File: src/rtl/node_pkg.sv
// Shared definitions for operation-tree nodes: operation codes, FSM state
// encoding and the default datapath width.
package node_pkg;

    localparam int unsigned NODE_WIDTH = 16;

    localparam int unsigned OP_ADD   = 0;
    localparam int unsigned OP_MONUS = 1;
    localparam int unsigned OP_MUL   = 2;

    typedef enum logic [2:0] {
        S_IDLE,
        S_ISSUE,
        S_ARM,
        S_WAIT,
        S_EXEC
    } node_state_t;

endpackage

File: src/rtl/node_mul_seq.sv
// Sequential shift-add multiplier: loads on start, then WIDTH iterations.
// done/prod are combinational during the last iteration so the caller can
// register the product on that same edge.
module node_mul_seq import node_pkg::*; #(
    parameter int unsigned WIDTH = NODE_WIDTH
) (
    input  logic             CLK,
    input  logic             RST,
    input  logic             start,
    input  logic [WIDTH-1:0] a,
    input  logic [WIDTH-1:0] b,
    output logic             done,
    output logic [WIDTH-1:0] prod
);

    localparam int unsigned CW = (WIDTH > 1) ? $clog2(WIDTH) : 1;

    logic [WIDTH-1:0] acc;
    logic [WIDTH-1:0] mcand;
    logic [WIDTH-1:0] mplier;
    logic [CW-1:0]    cnt;
    logic             busy;
    logic [WIDTH-1:0] acc_next;

    always_comb begin
        acc_next = acc + (mplier[0] ? mcand : '0);
    end

    assign prod = acc_next;
    assign done = busy && (cnt == CW'(WIDTH - 1));

    always_ff @(posedge CLK or negedge RST) begin
        if (!RST) begin
            acc    <= '0;
            mcand  <= '0;
            mplier <= '0;
            cnt    <= '0;
            busy   <= 1'b0;
        end else if (start) begin
            acc    <= '0;
            mcand  <= a;
            mplier <= b;
            cnt    <= '0;
            busy   <= 1'b1;
        end else if (busy) begin
            acc    <= acc_next;
            mcand  <= mcand << 1;
            mplier <= mplier >> 1;
            cnt    <= cnt + 1'b1;
            if (done) begin
                busy <= 1'b0;
            end
        end
    end

endmodule

File: src/rtl/node_join2.sv
// Two-input combining tree node: starts both children, joins on both ready,
// applies OP. Define NODE_TIMEOUT_EN to bound the child wait by TIMEOUT cycles.
module node_join2 import node_pkg::*; #(
    parameter int unsigned WIDTH   = NODE_WIDTH,
    parameter int unsigned OP      = OP_ADD,
    parameter int unsigned TIMEOUT = 1024
) (
    input  logic             CLK,
    input  logic             RST,
    input  logic             ST,
    output logic             RD,
    output logic [WIDTH-1:0] RES,
    output logic             CST,
    input  logic             CRD0,
    input  logic             CRD1,
    input  logic [WIDTH-1:0] A,
    input  logic [WIDTH-1:0] B,
    output logic             ERR
);

    node_state_t      state;
    logic             st_old;
    logic             start;
    logic             both_rdy;
    logic             capture;
    logic             exec_done;
    logic [WIDTH-1:0] exec_res;

    assign start    = ST & ~st_old;
    assign both_rdy = CRD0 & CRD1;
    assign capture  = (state == S_WAIT) && both_rdy;

    generate
        if (OP == OP_MUL) begin : g_mul
            logic             mul_done;
            logic [WIDTH-1:0] mul_prod;

            // Operands go straight into the multiplier on the capture edge.
            node_mul_seq #(.WIDTH(WIDTH)) u_mul (
                .CLK   (CLK),
                .RST   (RST),
                .start (capture),
                .a     (A),
                .b     (B),
                .done  (mul_done),
                .prod  (mul_prod)
            );

            assign exec_done = mul_done;
            assign exec_res  = mul_prod;
        end else begin : g_alu
            logic [WIDTH-1:0] a_q;
            logic [WIDTH-1:0] b_q;
            logic [WIDTH-1:0] alu_res;

            always_ff @(posedge CLK or negedge RST) begin
                if (!RST) begin
                    a_q <= '0;
                    b_q <= '0;
                end else if (capture) begin
                    a_q <= A;
                    b_q <= B;
                end
            end

            always_comb begin
                alu_res = a_q + b_q;
                if (OP == OP_MONUS) begin
                    alu_res = (a_q >= b_q) ? (a_q - b_q) : '0;
                end
            end

            assign exec_done = 1'b1;
            assign exec_res  = alu_res;
        end
    endgenerate

`ifdef NODE_TIMEOUT_EN
    localparam int unsigned TCW = $clog2(TIMEOUT + 1);

    logic [TCW-1:0] tcnt;
    logic           err_q;
    logic           timed_out;

    assign timed_out = (tcnt == TCW'(TIMEOUT - 1));
    assign ERR       = err_q;
`else
    assign ERR = 1'b0;
`endif

    always_ff @(posedge CLK or negedge RST) begin
        if (!RST) begin
            state  <= S_IDLE;
            st_old <= 1'b0;
            RD     <= 1'b1;
            RES    <= '0;
            CST    <= 1'b0;
`ifdef NODE_TIMEOUT_EN
            tcnt   <= '0;
            err_q  <= 1'b0;
`endif
        end else begin
            st_old <= ST;
            case (state)
                S_IDLE: begin
                    if (start) begin
                        RD    <= 1'b0;
                        CST   <= 1'b1;
                        state <= S_ISSUE;
`ifdef NODE_TIMEOUT_EN
                        err_q <= 1'b0;
`endif
                    end
                end
                S_ISSUE: begin
                    CST   <= 1'b0;
                    state <= S_ARM;
                end
                // Children still show their stale ready here; skip one cycle.
                S_ARM: begin
                    state <= S_WAIT;
`ifdef NODE_TIMEOUT_EN
                    tcnt  <= '0;
`endif
                end
                S_WAIT: begin
                    if (both_rdy) begin
                        state <= S_EXEC;
                    end
`ifdef NODE_TIMEOUT_EN
                    else if (timed_out) begin
                        RES   <= '1;
                        err_q <= 1'b1;
                        RD    <= 1'b1;
                        state <= S_IDLE;
                    end else begin
                        tcnt <= tcnt + 1'b1;
                    end
`endif
                end
                S_EXEC: begin
                    if (exec_done) begin
                        RES   <= exec_res;
                        RD    <= 1'b1;
                        state <= S_IDLE;
                    end
                end
                default: state <= S_IDLE;
            endcase
        end
    end

endmodule

File: config.mk
export PLATFORM = ihp-sg13g2
export DESIGN_NAME = node_join2
export DESIGN_NICKNAME = d
export VERILOG_FILES = /design/src/rtl/node_pkg.sv /design/src/rtl/node_mul_seq.sv /design/src/rtl/node_join2.sv
export SDC_FILE = /design/constraint.sdc
export NUM_CORES = 1
export LEC_CHECK = 0
export ABC_AREA = 0
export BUFFER_PORTS_ARGS = -buffer_cell sg13g2_buf_2
export CELL_PAD_IN_SITES_DETAIL_PLACEMENT = 2
export CELL_PAD_IN_SITES_GLOBAL_PLACEMENT = 2
export CORE_MARGIN = 22
export CORE_UTILIZATION = 34
export DETAILED_ROUTE_END_ITERATION = 16
export GPL_TIMING_DRIVEN = 0
export PLACE_DENSITY_LB_ADDON = 0.15
export SLEW_MARGIN = 20
export SYNTH_ARGS = -nofsm -noshare
export SYNTH_HDL_FRONTEND = slang
export SYNTH_HIERARCHICAL = 1
export SYNTH_SLANG_ARGS = --single-unit
File: constraint.sdc
create_clock -name CLK -period 1.8 [get_ports CLK]
set_input_delay 0.27 -clock CLK [delete_from_list [all_inputs] [get_ports CLK]]
set_output_delay 0.27 -clock CLK [all_outputs]
set_load 0.03 [all_outputs]
File: ihp-sg13g2_excerpts/config.mk
# Excerpt of ihp-sg13g2/config.mk
# A value set with ?= is a default, which the design's own settings replace.
export DONT_USE_CELLS += \
sg13g2_lgcp_1 \
sg13g2_sighold \
sg13g2_slgcp_1 \
sg13g2_dfrbp_2
export MIN_ROUTING_LAYER    ?= Metal2
export MAX_ROUTING_LAYER    ?= Metal5
File: ihp-sg13g2_excerpts/tech.lef
# Excerpt of ihp-sg13g2/lef/sg13g2_tech.lef
LAYER Metal2
  TYPE ROUTING ;
  DIRECTION VERTICAL ;
  PITCH 0.48 ;
  WIDTH 0.20 ;
END Metal2
LAYER Metal3
  TYPE ROUTING ;
  DIRECTION HORIZONTAL ;
  PITCH 0.42 ;
  WIDTH 0.20 ;
END Metal3
LAYER Metal4
  TYPE ROUTING ;
  DIRECTION VERTICAL ;
  PITCH 0.48 ;
  WIDTH 0.20 ;
END Metal4
LAYER Metal5
  TYPE ROUTING ;
  DIRECTION HORIZONTAL ;
  PITCH 0.42 ;
  WIDTH 0.20 ;
END Metal5
# Excerpt of ihp-sg13g2/lef/sg13g2_stdcell.lef
SITE CoreSite
  CLASS CORE ;
  SIZE 0.48 BY 3.78 ;
END CoreSite
File: ihp-sg13g2_excerpts/setRC.tcl
# Excerpt of ihp-sg13g2/setRC.tcl
# kohm/um and pF/um, for estimates until the routed wires are extracted.
set_layer_rc -layer Metal2 -resistance 2.53519E-03 -capacitance 1.69121E-04
set_layer_rc -layer Metal3 -resistance 1.54329E-03 -capacitance 1.82832E-04
set_layer_rc -layer Metal4 -resistance 6.31424E-04 -capacitance 1.66454E-04
set_layer_rc -layer Metal5 -resistance 6.84051E-04 -capacitance 8.57431E-05
set_wire_rc -signal -resistance 2.07259E-03 -capacitance 1.73072E-04
set_wire_rc -clock -resistance 2.48603E-03 -capacitance 1.44812E-04
File: ihp-sg13g2_excerpts/cells.lib
/* An excerpt, not the whole library; the values are those that the flow read. It holds, for a
   selection of cell families, the type with the most total area after synthesis (run 1). Some cells
   of the worst setup path after layout (run 1) are included. Some of that path's arcs have their
   delay table, with only the index points near the path's slews and loads. Where several tables fit
   an arc's edges, the slowest sets its delay; tables that set no delay on this path are left out.
   Other cells, attributes and tables are omitted. */
/* ihp-sg13g2/lib/sg13g2_stdcell_typ_1p20V_25C.lib */
library (sg13g2_stdcell_typ_1p20V_25C) {
  delay_model : table_lookup;
  capacitive_load_unit (1,pf);
  leakage_power_unit : "1pW";
  time_unit : "1ns";
  voltage_unit : "1V";
  nom_temperature : 25;
  nom_voltage : 1.2;
  operating_conditions (sg13g2_stdcell_typ_1p20V_25C) {
    process : 1;
    temperature : 25;
    voltage : 1.2;
  }
  lu_table_template (TIMING_DELAY_7x7ds1) {
    variable_1 : input_net_transition;
    variable_2 : total_output_net_capacitance;
  }
  cell (sg13g2_a221oi_1) {
    area : 14.5152;
    pin (Y) {
      direction : "output";
      function : "!((A1*A2)+(B1*B2)+C1)";
      timing () {
        related_pin : "B2";
        timing_sense : negative_unate;
        timing_type : combinational;
        when : "(A1 * !A2 * B1 * !C1)";
        cell_rise (TIMING_DELAY_7x7ds1) {
          index_1 ("0.0186, 0.0966");
          index_2 ("0.001, 0.0234, 0.039");
          values ( \
            "0.107336, 0.3069, 0.444153", \
            "0.136267, 0.33759, 0.475176" \
          );
        }
      }
    }
    pin (A1) {
      direction : "input";
      capacitance : 0.00296655;
    }
    pin (A2) {
      direction : "input";
      capacitance : 0.00300247;
    }
    pin (B1) {
      direction : "input";
      capacitance : 0.00292453;
    }
    pin (B2) {
      direction : "input";
      capacitance : 0.00302059;
    }
    pin (C1) {
      direction : "input";
      capacitance : 0.0028559;
    }
  }
  cell (sg13g2_and3_1) {
    area : 12.7008;
    pin (X) {
      direction : "output";
      function : "(A*B*C)";
      timing () {
        related_pin : "C";
        timing_sense : positive_unate;
        timing_type : combinational;
        cell_rise (TIMING_DELAY_7x7ds1) {
          index_1 ("0.0186, 0.0966");
          index_2 ("0.001, 0.0234");
          values ( \
            "0.102966, 0.178324", \
            "0.132, 0.208011" \
          );
        }
      }
    }
    pin (A) {
      direction : "input";
      capacitance : 0.00253572;
    }
    pin (B) {
      direction : "input";
      capacitance : 0.00251441;
    }
    pin (C) {
      direction : "input";
      capacitance : 0.00252248;
    }
  }
  cell (sg13g2_buf_8) {
    area : 23.5872;
    pin (X) {
      direction : "output";
      function : "A";
      timing () {
        related_pin : "A";
        timing_sense : positive_unate;
        timing_type : combinational;
        cell_fall (TIMING_DELAY_7x7ds1) {
          index_1 ("0.0186, 0.0966");
          index_2 ("0.001, 0.1872");
          values ( \
            "0.0630408, 0.128584", \
            "0.100198, 0.166951" \
          );
        }
      }
    }
    pin (A) {
      direction : "input";
      capacitance : 0.00856578;
    }
  }
  cell (sg13g2_dfrbpq_1) {
    area : 48.9888;
    cell_leakage_power : 510.516;
    pin (Q) {
      direction : "output";
      function : "IQ";
    }
    pin (CLK) {
      direction : "input";
      capacitance : 0.00276968;
    }
    pin (D) {
      direction : "input";
      capacitance : 0.00141962;
    }
    pin (RESET_B) {
      direction : "input";
      capacitance : 0.00508666;
    }
    ff (IQ,IQN) {
      clear : "RESET_B'";
      clocked_on : "CLK";
      next_state : "D";
    }
  }
  cell (sg13g2_dfrbpq_2) {
    area : 50.8032;
    pin (Q) {
      direction : "output";
      function : "IQ";
      timing () {
        related_pin : "CLK";
        timing_sense : non_unate;
        timing_type : rising_edge;
        cell_rise (TIMING_DELAY_7x7ds1) {
          index_1 ("0.0186, 0.0966");
          index_2 ("0.001, 0.0468");
          values ( \
            "0.167479, 0.239245", \
            "0.205028, 0.276785" \
          );
        }
      }
    }
    pin (CLK) {
      direction : "input";
      capacitance : 0.00277906;
    }
    pin (D) {
      direction : "input";
      capacitance : 0.00142328;
    }
    pin (RESET_B) {
      direction : "input";
      capacitance : 0.00513072;
    }
    ff (IQ,IQN) {
      clear : "RESET_B'";
      clocked_on : "CLK";
      next_state : "D";
    }
  }
  cell (sg13g2_mux2_1) {
    area : 18.144;
    cell_leakage_power : 246.339;
    pin (X) {
      direction : "output";
      function : "(!S*A0)+(S*A1)";
      timing () {
        related_pin : "S";
        timing_sense : negative_unate;
        timing_type : combinational;
        when : "(A0 * !A1)";
        cell_fall (TIMING_DELAY_7x7ds1) {
          index_1 ("0.174, 0.3294");
          index_2 ("0.001, 0.0234, 0.039");
          values ( \
            "0.193266, 0.259153, 0.295551", \
            "0.223782, 0.289763, 0.326061" \
          );
        }
      }
    }
    pin (A0) {
      direction : "input";
      capacitance : 0.00278055;
    }
    pin (A1) {
      direction : "input";
      capacitance : 0.00288461;
    }
    pin (S) {
      direction : "input";
      capacitance : 0.00505031;
    }
  }
  cell (sg13g2_nand3_1) {
    area : 9.072;
    pin (Y) {
      direction : "output";
      function : "!(A*B*C)";
      timing () {
        related_pin : "B";
        timing_sense : negative_unate;
        timing_type : combinational;
        cell_fall (TIMING_DELAY_7x7ds1) {
          index_1 ("0.174, 0.3294");
          index_2 ("0.001, 0.0234");
          values ( \
            "0.0964369, 0.254611", \
            "0.119542, 0.308527" \
          );
        }
      }
    }
    pin (A) {
      direction : "input";
      capacitance : 0.00287977;
    }
    pin (B) {
      direction : "input";
      capacitance : 0.00300949;
    }
    pin (C) {
      direction : "input";
      capacitance : 0.00297917;
    }
  }
  cell (sg13g2_o21ai_1) {
    area : 9.072;
    cell_leakage_power : 126.64;
    pin (Y) {
      direction : "output";
      function : "!((A1+A2)*B1)";
      timing () {
        related_pin : "A1";
        timing_sense : negative_unate;
        timing_type : combinational;
        cell_fall (TIMING_DELAY_7x7ds1) {
          index_1 ("0.0186, 0.0966, 0.174");
          index_2 ("0.001, 0.0234, 0.039");
          values ( \
            "0.0463427, 0.141384, 0.206096", \
            "0.0732122, 0.176555, 0.241735", \
            "0.089886, 0.206298, 0.274053" \
          );
        }
      }
    }
    pin (A1) {
      direction : "input";
      capacitance : 0.00337155;
    }
    pin (A2) {
      direction : "input";
      capacitance : 0.0033406;
    }
    pin (B1) {
      direction : "input";
      capacitance : 0.00320963;
    }
  }
  cell (sg13g2_xnor2_1) {
    area : 14.5152;
    cell_leakage_power : 194.767;
    pin (Y) {
      direction : "output";
      function : "!(A^B)";
    }
    pin (A) {
      direction : "input";
      capacitance : 0.00562179;
    }
    pin (B) {
      direction : "input";
      capacitance : 0.00508831;
    }
  }
}
* Use of the excerpt's cells after synthesis (run 1)
** Cells by type
- dfrbpq_1 :: number 54, total area 2645.4 um2
- mux2_1 :: number 29, total area 526.2 um2
- xnor2_1 :: number 26, total area 377.4 um2
- o21ai_1 :: number 38, total area 344.7 um2
- nand3_1 :: number 12, total area 108.9 um2
- buf_8 :: number 4, total area 94.3 um2
- a221oi_1 :: number 5, total area 72.6 um2
- and3_1 :: number 2, total area 25.4 um2
- types not in the excerpt (24) :: number 145, total area 1279.0 um2
- total :: number 315, total area 5473.9 um2

* Slew, load and delay along the final worst setup path (run 1)
Extracted parasitics: loads include the wires, and delays are computed at the effective capacitance, not at the whole load.
** Start of the path
- Kind :: register to register
- Launch clock arrival :: 0.2368 ns
** Arcs
- dfrbpq_2 :: arc CLK -> Q, edge in and out rise -> rise, input wire delay 0.0000 ns, slew at the input 0.0526 ns, fanout 3, load 0.0155 pF, arc delay 0.2065 ns
- and3_1 :: arc C -> X, edge in and out rise -> rise, input wire delay 0.0002 ns, slew at the input 0.0445 ns, fanout 2, load 0.0085 pF, arc delay 0.1380 ns
- o21ai_1 :: arc A2 -> Y, edge in and out rise -> fall, input wire delay 0.0001 ns, slew at the input 0.0516 ns, fanout 2, load 0.0097 pF, arc delay 0.0878 ns
- buf_2 :: arc A -> X, edge in and out fall -> fall, input wire delay 0.0001 ns, slew at the input 0.0790 ns, fanout 2, load 0.0112 pF, arc delay 0.1030 ns
- o21ai_1 :: arc A2 -> Y, edge in and out fall -> rise, input wire delay 0.0002 ns, slew at the input 0.0312 ns, fanout 1, load 0.0070 pF, arc delay 0.1061 ns
- a221oi_1 :: arc A2 -> Y, edge in and out rise -> fall, input wire delay 0.0001 ns, slew at the input 0.1037 ns, fanout 1, load 0.0061 pF, arc delay 0.1143 ns
- buf_4 :: arc A -> X, edge in and out fall -> fall, input wire delay 0.0001 ns, slew at the input 0.0907 ns, fanout 2, load 0.0150 pF, arc delay 0.1068 ns
- buf_8 :: arc A -> X, edge in and out fall -> fall, input wire delay 0.0002 ns, slew at the input 0.0283 ns, fanout 4, load 0.0162 pF, arc delay 0.0730 ns
- a221oi_1 :: arc B2 -> Y, edge in and out fall -> rise, input wire delay 0.0002 ns, slew at the input 0.0218 ns, fanout 2, load 0.0104 pF, arc delay 0.1919 ns
- nand3_1 :: arc B -> Y, edge in and out rise -> fall, input wire delay 0.0001 ns, slew at the input 0.1907 ns, fanout 2, load 0.0113 pF, arc delay 0.1730 ns
- a21oi_2 :: arc A1 -> Y, edge in and out fall -> rise, input wire delay 0.0001 ns, slew at the input 0.1317 ns, fanout 3, load 0.0200 pF, arc delay 0.1353 ns
- o21ai_1 :: arc A1 -> Y, edge in and out rise -> fall, input wire delay 0.0003 ns, slew at the input 0.1114 ns, fanout 2, load 0.0114 pF, arc delay 0.1255 ns
- a221oi_1 :: arc A1 -> Y, edge in and out fall -> rise, input wire delay 0.0001 ns, slew at the input 0.0900 ns, fanout 1, load 0.0097 pF, arc delay 0.2114 ns
- mux2_1 :: arc S -> X, edge in and out rise -> fall, input wire delay 0.0002 ns, slew at the input 0.1838 ns, fanout 1, load 0.0034 pF, arc delay 0.2021 ns
** At the end point
- Data arrival time :: 2.2136 ns
- Required time :: 1.9244 ns
- Setup slack :: -0.2893 ns

==> results of run 1 <==
power by group:
group / switching (mW) / internal (mW) / total (mW)
Clock: 0.270 / 0.188 / 0.459
Sequential: 0.346 / 2.36 / 2.71
Combinational: 1.46 / 1.36 / 2.82
cell type report:
cell class / count / area, um^2
Multi-Input combinational cell: 235 / 2620
Inverter: 10 / 54.4
Clock buffer: 9 / 131
Timing Repair Buffer: 101 / 864
Clock inverter: 2 / 10.9
Fill cell: 1081 / 9280
Tie cell: 1 / 7.26
Buffer: 15 / 196
Sequential cell: 54 / 2650
sequential cells by signal (all words and copies together), names as in the netlist:
signal / flops
g_alu.a_q: 16
st_old: 1
CST: 1
RD: 1
g_alu.b_q: 16
RES: 16
state: 3
cell usage in the layout (no fill, tap or decap), drive strengths merged:
cell / synthesis / layout
xnor2: 26 / 26
nand3: 12 / 12
and3: 2 / 2
buf: 14 / 124
nor2b: 2 / 2
or2: 3 / 3
tielo: 1 / 1
nand2b: 3 / 3
nor3: 10 / 10
a221oi: 5 / 5
o21ai: 38 / 38
dlygate4sd1: 1 / 1
a21oi: 14 / 14
inv: 10 / 12
xor2: 4 / 4
dfrbpq: 54 / 54
a21o: 5 / 5
nand3b: 2 / 2
mux2: 30 / 30
nor4: 5 / 5
a22oi: 4 / 4
nand4: 6 / 6
nor2: 19 / 19
nand2: 40 / 40
and2: 5 / 5
logic make-up (layout without fill, tap and decap cells):
logic type	Yosys count	count (layout)	share of synthesized area, %
other	1	1	0.133
flip-flops	54	54	48.3
AO/OA/AOI/OAI	66	66	12.0
AND/OR/NAND/NOR	109	109	17.0
multiplexers	30	30	9.98
buffers and inverters	25	137	4.57
XOR/XNOR	30	30	7.96
repair_timing:
action | CTS | global route
pin swaps | 16 | 15
resized for setup | 13 | 7
setup endpoints to repair | 9 | 14
setup buffers | 24 | 7
per-layer routing:
| metal | vias to the layer above | share of wire (%) |
|---|---|---|
| Metal1 | 1368 | - |
| Metal2 | 1178 | 56 |
| Metal3 | 16 | 43 |
| Metal4 | 0 | 0.91 |
| Metal5 | - | 0 |
worst max path at each step:
stage / endpoint / from / slack (ns) / depth (start not counted)
final: RES[15] / g_alu.b_q[0] / -0.29 / 13
after global routing: RES[15] / g_alu.b_q[0] / -0.47 / 14
after CTS: RES[15] / g_alu.b_q[0] / -0.25 / 14
after detailed placement: RES[15] / g_alu.a_q[0] / -0.61 / 12
after global placement: RES[15] / g_alu.a_q[0] / -0.39 / 11
after floorplan: RES[15] / g_alu.b_q[0] / 0.003 / 11
metrics by stage:
step / cells / hold WS, ns / util, % / worst slack (ns) / total power [mW]
2_1_floorplan: 315 / 0.273 / - / 0.00324 / 4.50
3_3_place_gp: 369 / 0.272 / 37.7 / -0.389 / 5.08
3_5_place_dp: 392 / 0.279 / 38.8 / -0.608 / 5.24
4_1_cts: 425 / 0.106 / 41.1 / -0.252 / 5.98
5_1_grt: 427 / 0.0820 / 41.3 / -0.466 / 6.42
6_report: 427 / 0.122 / 41.3 / -0.289 / 5.99
==> results.cfg, run 1 <==
[status]
outcome = finished, violations left
violations = negative setup slack

[synthesis]
syn_nets = 352
ys_seq_area_share_pct = 48.3
yosys_most_used_dff = dfrbpq_1
synth_seq_cells = 54
yosysTopAreaCell = dfrbpq_1
netlist_top_cells_area = dfrbpq_1 48%, mux2_1 9.6%, xnor2_1 6.9%
yosys_warnings = 3
yosysMostFrequentCell = dfrbpq_1
synthTopCellsByCount = 54 x dfrbpq_1, 39 x nand2_1, 38 x o21ai_1
syn_area_mm2 = 0.00547
avgSynthCellArea_um2 = 17.4
yosysUniqueCellTypes = 32
synthCells = 315
synth_top_area_share_pct = 48.3

[sta]
clock_skew_ns = 0.00684
finalMaxSlewViolations = 0
timing.final.ws_setup_ns = -0.289
drv_fanout = 0
worst_pin_slew_ns = 0.315
min_period_over_period_pct = 116
slew_headroom_pct = 87.4
grt_setup_unrepaired = true
setup_viol = 5
setup_tns_ns = -1.09
hold_violations = 0
fmax_mhz = 479
period_minus_slack_ns = 2.09

[cts]
cts_tree = done
path_clk_slew_ns = 0.05
numClockSinks = 54
cts.htree.levels = 3
numCtsBuffers = 9
cts.root.buffer_cell = buf_4
postCtsHoldBufs = 0
clk_path_buf_depth = 2
clock_latency_ns = 0.24

[setup_path]
path_max_fanout = 4
arrival_ns = 2.21
critPathBufInv = 3
r2r-start = g_alu.b_q[0]
critical_path.cell_chain = and3_1, o21ai_1, buf_2, o21ai_1, a221oi_1, buf_4, buf_8, a221oi_1, nand3_1, a21oi_2, o21ai_1, a221oi_1, mux2_1
reg2regPathDepth = 13
critPathLaunchType = flip-flop
critPathMaxStageDelay_ns = 0.21
path_class = reg2reg
crit_family = compound AO/OA/AOI/OAI gates
crit_path_end_kind = flip-flop
rr_endpoint = RES[15]
cpMaxStageDelayCell = dfrbpq_2
rrSetupSlack_ns = -0.29
cp.required_ns = 1.92

[hold_path]
hold_class = in2reg
hold_depth = 1
hold_start = ST
min_to = st_old

[power]
p_leak_nw = 598
p_per_area_mw_per_mm2 = 917
vdd_drop_max_mv = 17.5

[global_routing]
grt_pass1_vias = 2927
metal4_usage_pct = 0.0786
antenna_found_initial = 0
grt_pass1_wl_mm = 20.6
grt_max_degree = 9
gr-total-overflow = 0
grt.total_usage_pct = 6.36
metal2_usage_pct = 16.0
globalRoute.busiestLayer = Metal2
grt_util_metal3_pct = 10.1

[floorplanning]
dieHeight_um = 171
dieArea_mm2 = 0.0292
core.rowCount = 33
core_area_mm2 = 0.0158
nWellTaps = 0
io_pins = 56
start_util_pct = 34.6
die_w_um = 171

[routing]
first_pass_iters = 4
dr_wl_metal3_mm = 5.73
drt_first_iter_violations = 87
vias = 2562
metal4_wirelength_um = 120
drcViolationCount = 0
wl_metal2_mm = 7.37
wire_per_inst_um = 31.0
viasPerCell = 6.00
drt_wl_total_mm = 13.2
antenna_left = 0

[final_layout]
area_growth_pct = 19.3
n_antenna_cell = 0
fin_nets = 464
drive_gt1_share_pct = 22.2
fin_area_mm2 = 0.00653

[placement]
dpl_cell_area_mm2 = 0.00613
dp_hpwl_mm = 10.1
routabilityCongestion = 0.496
numPortBuffers = 54

[flow_run]
maxCapViolCount = 0
Note: power is estimated with default switching activity, not from simulation.
==> run 2, diff against run 1 <==
--- a/config.mk
+++ b/config.mk
@@ -14,6 +14,7 @@
 export DETAILED_ROUTE_END_ITERATION = 16
 export GPL_TIMING_DRIVEN = 0
 export PLACE_DENSITY_LB_ADDON = 0.15
+export SETUP_SLACK_MARGIN = 0.5
 export SLEW_MARGIN = 20
 export SYNTH_ARGS = -nofsm -noshare
 export SYNTH_HDL_FRONTEND = slang
==> constraint.sdc (replaced) <==
create_clock -name CLK -period 1.8 [get_ports CLK]
set_input_delay 0.27 -clock CLK [delete_from_list [all_inputs] [get_ports CLK]]
set_output_delay 0.27 -clock CLK [all_outputs]
set_load 0.05 [all_outputs]
==> run 2 against run 1 <==
  * The run still ends with negative setup slack unresolved
  * Maximum frequency up 6.7%
  * Critical path depth shrank 1
  * First-iteration DRC count increased by 26%
  * Clock power increased by 9.8%
  * Cell count is 1.2% higher
  * Count of clock-buffer cells in the layout grew 5
  * Global-route usage down 0.20 points
  * Clock skew down 0.00072 ns
  * Final area grew 1.2%
  * Core utilization increased by 0.51 points
  * Sequential share of layout area down 0.44 points
  * Worst hold slack lost 0.00085 ns
==> results.cfg, run 2 (synthesized netlist as in run 1, its figures left out) <==
[status]
outcome = finished, violations left
violations = negative setup slack

[setup_path]
path_class = reg2reg
r2r-start = g_alu.b_q[0]
crit_path_end_kind = flip-flop
arrival_ns = 2.08
cp.required_ns = 1.92
path_max_fanout = 3
critPathLaunchType = flip-flop
rrSetupSlack_ns = -0.16
rr_endpoint = RES[15]
reg2regPathDepth = 12

[final_layout]
layout_commonest_cell = buf_2
fin_nets = 464
multi_input_area_mm2 = 0.00262
regArea_mm2 = 0.00265
drive_gt1_share_pct = 22.7
area_growth_pct = 20.8
n_antenna_cell = 0
fill_cells = 1051
biggestRegsByFlops = RES x16, g_alu.a_q x16, g_alu.b_q x16
fin_cells = 432
mostFrequentLayoutCells = 60 x buf_2, 49 x dfrbpq_1, 49 x buf_1, 38 x o21ai_1, 37 x nand2_1
fin_area_mm2 = 0.00661

[routing]
wl_metal2_mm = 7.37
metal4_wirelength_um = 133
drcViolationCount = 0
dr_wl_metal3_mm = 5.37
drt_first_iter_violations = 110
drt_wl_total_mm = 12.9
antenna_left = 0
wire_per_inst_um = 29.8
vias = 2531
first_pass_iters = 4
viasPerCell = 5.86

[power]
p_leak_nw = 601
vdd_drop_max_mv = 7.20
p_per_area_mw_per_mm2 = 926

[floorplanning]
dieArea_mm2 = 0.0292
core_area_mm2 = 0.0158
die_w_um = 171
core.rowCount = 33
start_util_pct = 34.6
io_pins = 56
nWellTaps = 0
dieHeight_um = 171

[cts]
cts_tree = done
numCtsBuffers = 9
clk_path_buf_depth = 2
postCtsHoldBufs = 0
numClockSinks = 54
path_clk_slew_ns = 0.05
cts.htree.levels = 3
clock_latency_ns = 0.24
cts.root.buffer_cell = buf_4

[hold_path]
hold_start = ST
hold_depth = 1
min_to = st_old
hold_class = in2reg

[sta]
timing.final.ws_setup_ns = -0.158
finalMaxSlewViolations = 0
clock_skew_ns = 0.00612
hold_violations = 0
slew_headroom_pct = 87.7
setup_viol = 6
fmax_mhz = 511
drv_fanout = 0
period_minus_slack_ns = 1.96
grt_setup_unrepaired = true
worst_pin_slew_ns = 0.309
min_period_over_period_pct = 109
whs_ns = 0.121

[placement]
numPortBuffers = 54
dp_hpwl_mm = 9.97
place_inst = 392
dpl_cell_area_mm2 = 0.00617
dp_slack_ns = -0.439
routabilityCongestion = 0.495

[global_routing]
antenna_found_initial = 0
grt_pass1_wl_mm = 19.9
grt.total_usage_pct = 6.16
grt_max_degree = 9
gr-total-overflow = 0
grt_pass1_vias = 2920

[flow_run]
maxCapViolCount = 0
run 2: report_power, final:
group / switching (mW) / internal [mW]
sequential: 0.338 / 2.37
combinational: 1.56 / 1.35
clock: 0.284 / 0.219
total: 2.18 / 3.94
run 2: area by class of cell:
| class | instances | area share, % |
|---|---|---|
| multi-input cells | 235 | 39.6 |
| plain buffers | 15 | 3.24 |
| clock buffers | 14 | 2.52 |
| clock inverters | 2 | 0.165 |
| inverters | 10 | 0.823 |
| repair buffers | 101 | 13.4 |
| tie cells | 1 | 0.110 |
| flip-flops and latches | 54 | 40.1 |
run 2: worst max path at each step:
stage                 start  endpoint  slack, ns  cells after the start
2_1_floorplan  g_alu.a_q[0]   RES[15]       0.04                     11
3_3_place_gp   g_alu.a_q[0]   RES[15]      -0.34                     11
3_5_place_dp   g_alu.a_q[0]   RES[15]      -0.44                     12
4_1_cts        g_alu.b_q[0]   RES[15]      -0.13                     12
5_1_grt        g_alu.b_q[0]   RES[15]      -0.31                     13
6_report       g_alu.b_q[0]   RES[15]      -0.16                     12
run 2: what timing repair did:
item,CTS,global route
gates resized for setup,14,10
endpoints found under the setup margin,32,30
hold endpoints to repair,0,0
setup buffers,21,3
pin swaps,17,11
run 2: metal layers:
layer | global-route usage (%) | share of wire, %
Metal5 | 0 | 0
Metal4 | 0.0943 | 1.0
Metal3 | 9.46 | 42
Metal2 | 15.9 | 57
run 2: worst max-delay path, cell delays in order (launching register included):
cell	delay [ns]
dfrbpq_2	0.20
and3_1	0.13
o21ai_1	0.08
buf_1	0.09
o21ai_1	0.14
a221oi_1	0.11
buf_4	0.11
a221oi_1	0.18
nand4_1	0.21
nand4_1	0.08
o21ai_1	0.08
a221oi_1	0.21
mux2_1	0.20
run 2: per-stage QoR:
step | setup TNS [ns] | utilization (%) | power (mW)
2_1_floorplan | 0 | - | 4.65
3_3_place_gp | -0.876 | 38.0 | 5.25
6_report | -0.547 | 41.8 | 6.12
4_1_cts | -0.347 | 41.4 | 6.10
5_1_grt | -1.51 | 41.8 | 6.53
3_5_place_dp | -1.50 | 39.0 | 5.38
==> run 3, diff against run 2 <==
--- a/config.mk
+++ b/config.mk
@@ -10,11 +10,10 @@
 export CELL_PAD_IN_SITES_DETAIL_PLACEMENT = 2
 export CELL_PAD_IN_SITES_GLOBAL_PLACEMENT = 2
 export CORE_MARGIN = 22
-export CORE_UTILIZATION = 34
+export CORE_UTILIZATION = 35
 export DETAILED_ROUTE_END_ITERATION = 16
 export GPL_TIMING_DRIVEN = 0
 export PLACE_DENSITY_LB_ADDON = 0.15
-export SETUP_SLACK_MARGIN = 0.5
 export SLEW_MARGIN = 20
 export SYNTH_ARGS = -nofsm -noshare
 export SYNTH_HDL_FRONTEND = slang
==> constraint.sdc (replaced) <==
create_clock -name CLK -period 2.4 [get_ports CLK]
set_input_delay 0.36 -clock CLK [delete_from_list [all_inputs] [get_ports CLK]]
set_output_delay 0.36 -clock CLK [all_outputs]
set_load 0.05 [all_outputs]
==> run 3 against run 2 <==
  * Count of clock-buffer cells in the layout down 5
  * Critical path depth unchanged
  * Die area down 2.1%
  * Largest cell class unchanged
  * Largest power group is now sequential cells
  * Critical endpoint unchanged
  * The run now ends clean
  * Sequential cell count unchanged
  * Wire length down 1.5%
  * Maximum frequency down 12%
==> results.cfg, run 3 (synthesized netlist as in run 1, its figures left out) <==
[status]
outcome = completed

[power]
pwr-share-comb_pct = 45.8
p_seq_share_pct = 46.3
power_frac_clock_pct = 7.9
total_power_mw = 4.39
swShare_pct = 36.1
p_leak_nw = 566
vdd_drop_max_mv = 9.80
p_per_area_mw_per_mm2 = 693
intPower_mw = 2.80
switching_power_mw = 1.58

[setup_path]
cp.required_ns = 2.53
critPathLaunchType = flip-flop
crit_path_end_kind = flip-flop
path_max_fanout = 8
arrival_ns = 2.36
path_class = reg2reg

[final_layout]
fin_cells = 408
post-route-util_pct = 42.0
n_antenna_cell = 0
biggestRegsByFlops = RES x16, g_alu.a_q x16, g_alu.b_q x16
drive_gt1_share_pct = 19.1
fin_nets = 445
fin_area_mm2 = 0.00633
mostFrequentLayoutCells = 56 x buf_2, 54 x dfrbpq_1, 39 x nand2_1, 38 x o21ai_1, 34 x buf_1
area_growth_pct = 15.7
layout_commonest_cell = buf_2

[sta]
finalMaxSlewViolations = 0
clock_skew_ns = 0.00652
hold_violations = 0
period_minus_slack_ns = 2.23
whs_ns = 0.208
slew_headroom_pct = 86.1
drv_fanout = 0
fmax_mhz = 447
setup_viol = 0
min_period_over_period_pct = 93.1
grt_setup_unrepaired = false
worst_pin_slew_ns = 0.347
setup_tns_ns = 0
timing.final.ws_setup_ns = 0.165

[routing]
drt_first_iter_violations = 98
viasPerCell = 6.18
drcViolationCount = 0
drt_wl_total_mm = 12.7
vias = 2523
antenna_left = 0
first_pass_iters = 4
wire_per_inst_um = 31.1

[floorplanning]
core.rowCount = 32
io_pins = 56
nWellTaps = 0
die_w_um = 169
dieArea_mm2 = 0.0286
core_area_mm2 = 0.0151
start_util_pct = 36.3
dieHeight_um = 169

[global_routing]
metal2_usage_pct = 16.0
grt_util_metal3_pct = 9.25
metal4_usage_pct = 0
antenna_found_initial = 0
grt_max_degree = 9
grt.total_usage_pct = 6.11
globalRoute.busiestLayer = Metal2
grt_pass1_wl_mm = 19.4
grt_pass1_vias = 2778
gr-total-overflow = 0

[placement]
numPortBuffers = 54
routabilityCongestion = 0.490
dp_slack_ns = -0.00854
dp_hpwl_mm = 10.1
dpl_cell_area_mm2 = 0.00613
place_inst = 392

[cts]
numClockSinks = 54
clock_latency_ns = 0.24
cts.root.buffer_cell = buf_4
clk_path_buf_depth = 2
cts.htree.levels = 3
path_clk_slew_ns = 0.05
cts_tree = done
numCtsBuffers = 9

[flow_run]
maxCapViolCount = 0

[hold_path]
hold_class = in2reg
-- run 3: changes by cell type in the layout (fill, tap and decap cells not counted), sizes merged --
cell / before / now
buf: 129 / 105
-- run 3: power by group through the flow --
stage,logic (mW),registers [mW],clock network [mW]
final,2.01,2.03,0.348
after global routing,2.21,2.08,0.389
after CTS,1.98,2.04,0.356
after detailed placement,1.96,2.05,0
after global placement,1.87,2.04,0
after floorplan,1.30,2.16,0
-- run 3: cell type report --
type	instances	area, um^2
fillers	1014	8760
flip-flops and latches	54	2650
multi-input cells	235	2590
repair buffers	82	697
plain buffers	15	196
clock buffers	9	131
inverters	10	54.4
clock inverters	2	10.9
tie cells	1	7.26
-- run 3: worst paths after layout --
check | startpoint | end | slack [ns] | cells past startpoint
max | g_alu.a_q[0] | RES[15] | 0.17 | 12
min | ST | st_old | 0.21 | 1
max reg2reg | g_alu.a_q[0] | RES[15] | 0.17 | 12
min reg2reg | CST | CST | 0.29 | 2
max in group asynchronous | RST | state[2] | 1.33 | 4
min in group asynchronous | RST | g_alu.b_q[1] | 0.48 | 2
-- run 3: layer usage --
metal | part of all wire, % | wire [um] | up-vias
Metal1 | - | - | 1330
Metal2 | 56 | 7160 | 1174
Metal3 | 43 | 5450 | 19
Metal4 | 0.61 | 77 | 0
Metal5 | 0 | 0 | -
-- run 3: timing repair --
action | 4_1_cts | 5_1_grt
setup buffers | 0 | 5
setup endpoints to repair | 1 | 4
pin swaps | 0 | 4
hold buffers | 0 | 0
gates resized for setup | 1 | 2
-- run 3: worst max-delay path, stage by stage (launching register included) --
cell	delay [ns]
dfrbpq_1	0.23
and3_1	0.12
o21ai_1	0.17
o21ai_1	0.15
a221oi_1	0.23
buf_4	0.16
buf_2	0.13
nand3_1	0.16
nand4_1	0.12
nand4_1	0.12
o21ai_1	0.20
a221oi_1	0.18
mux2_1	0.17
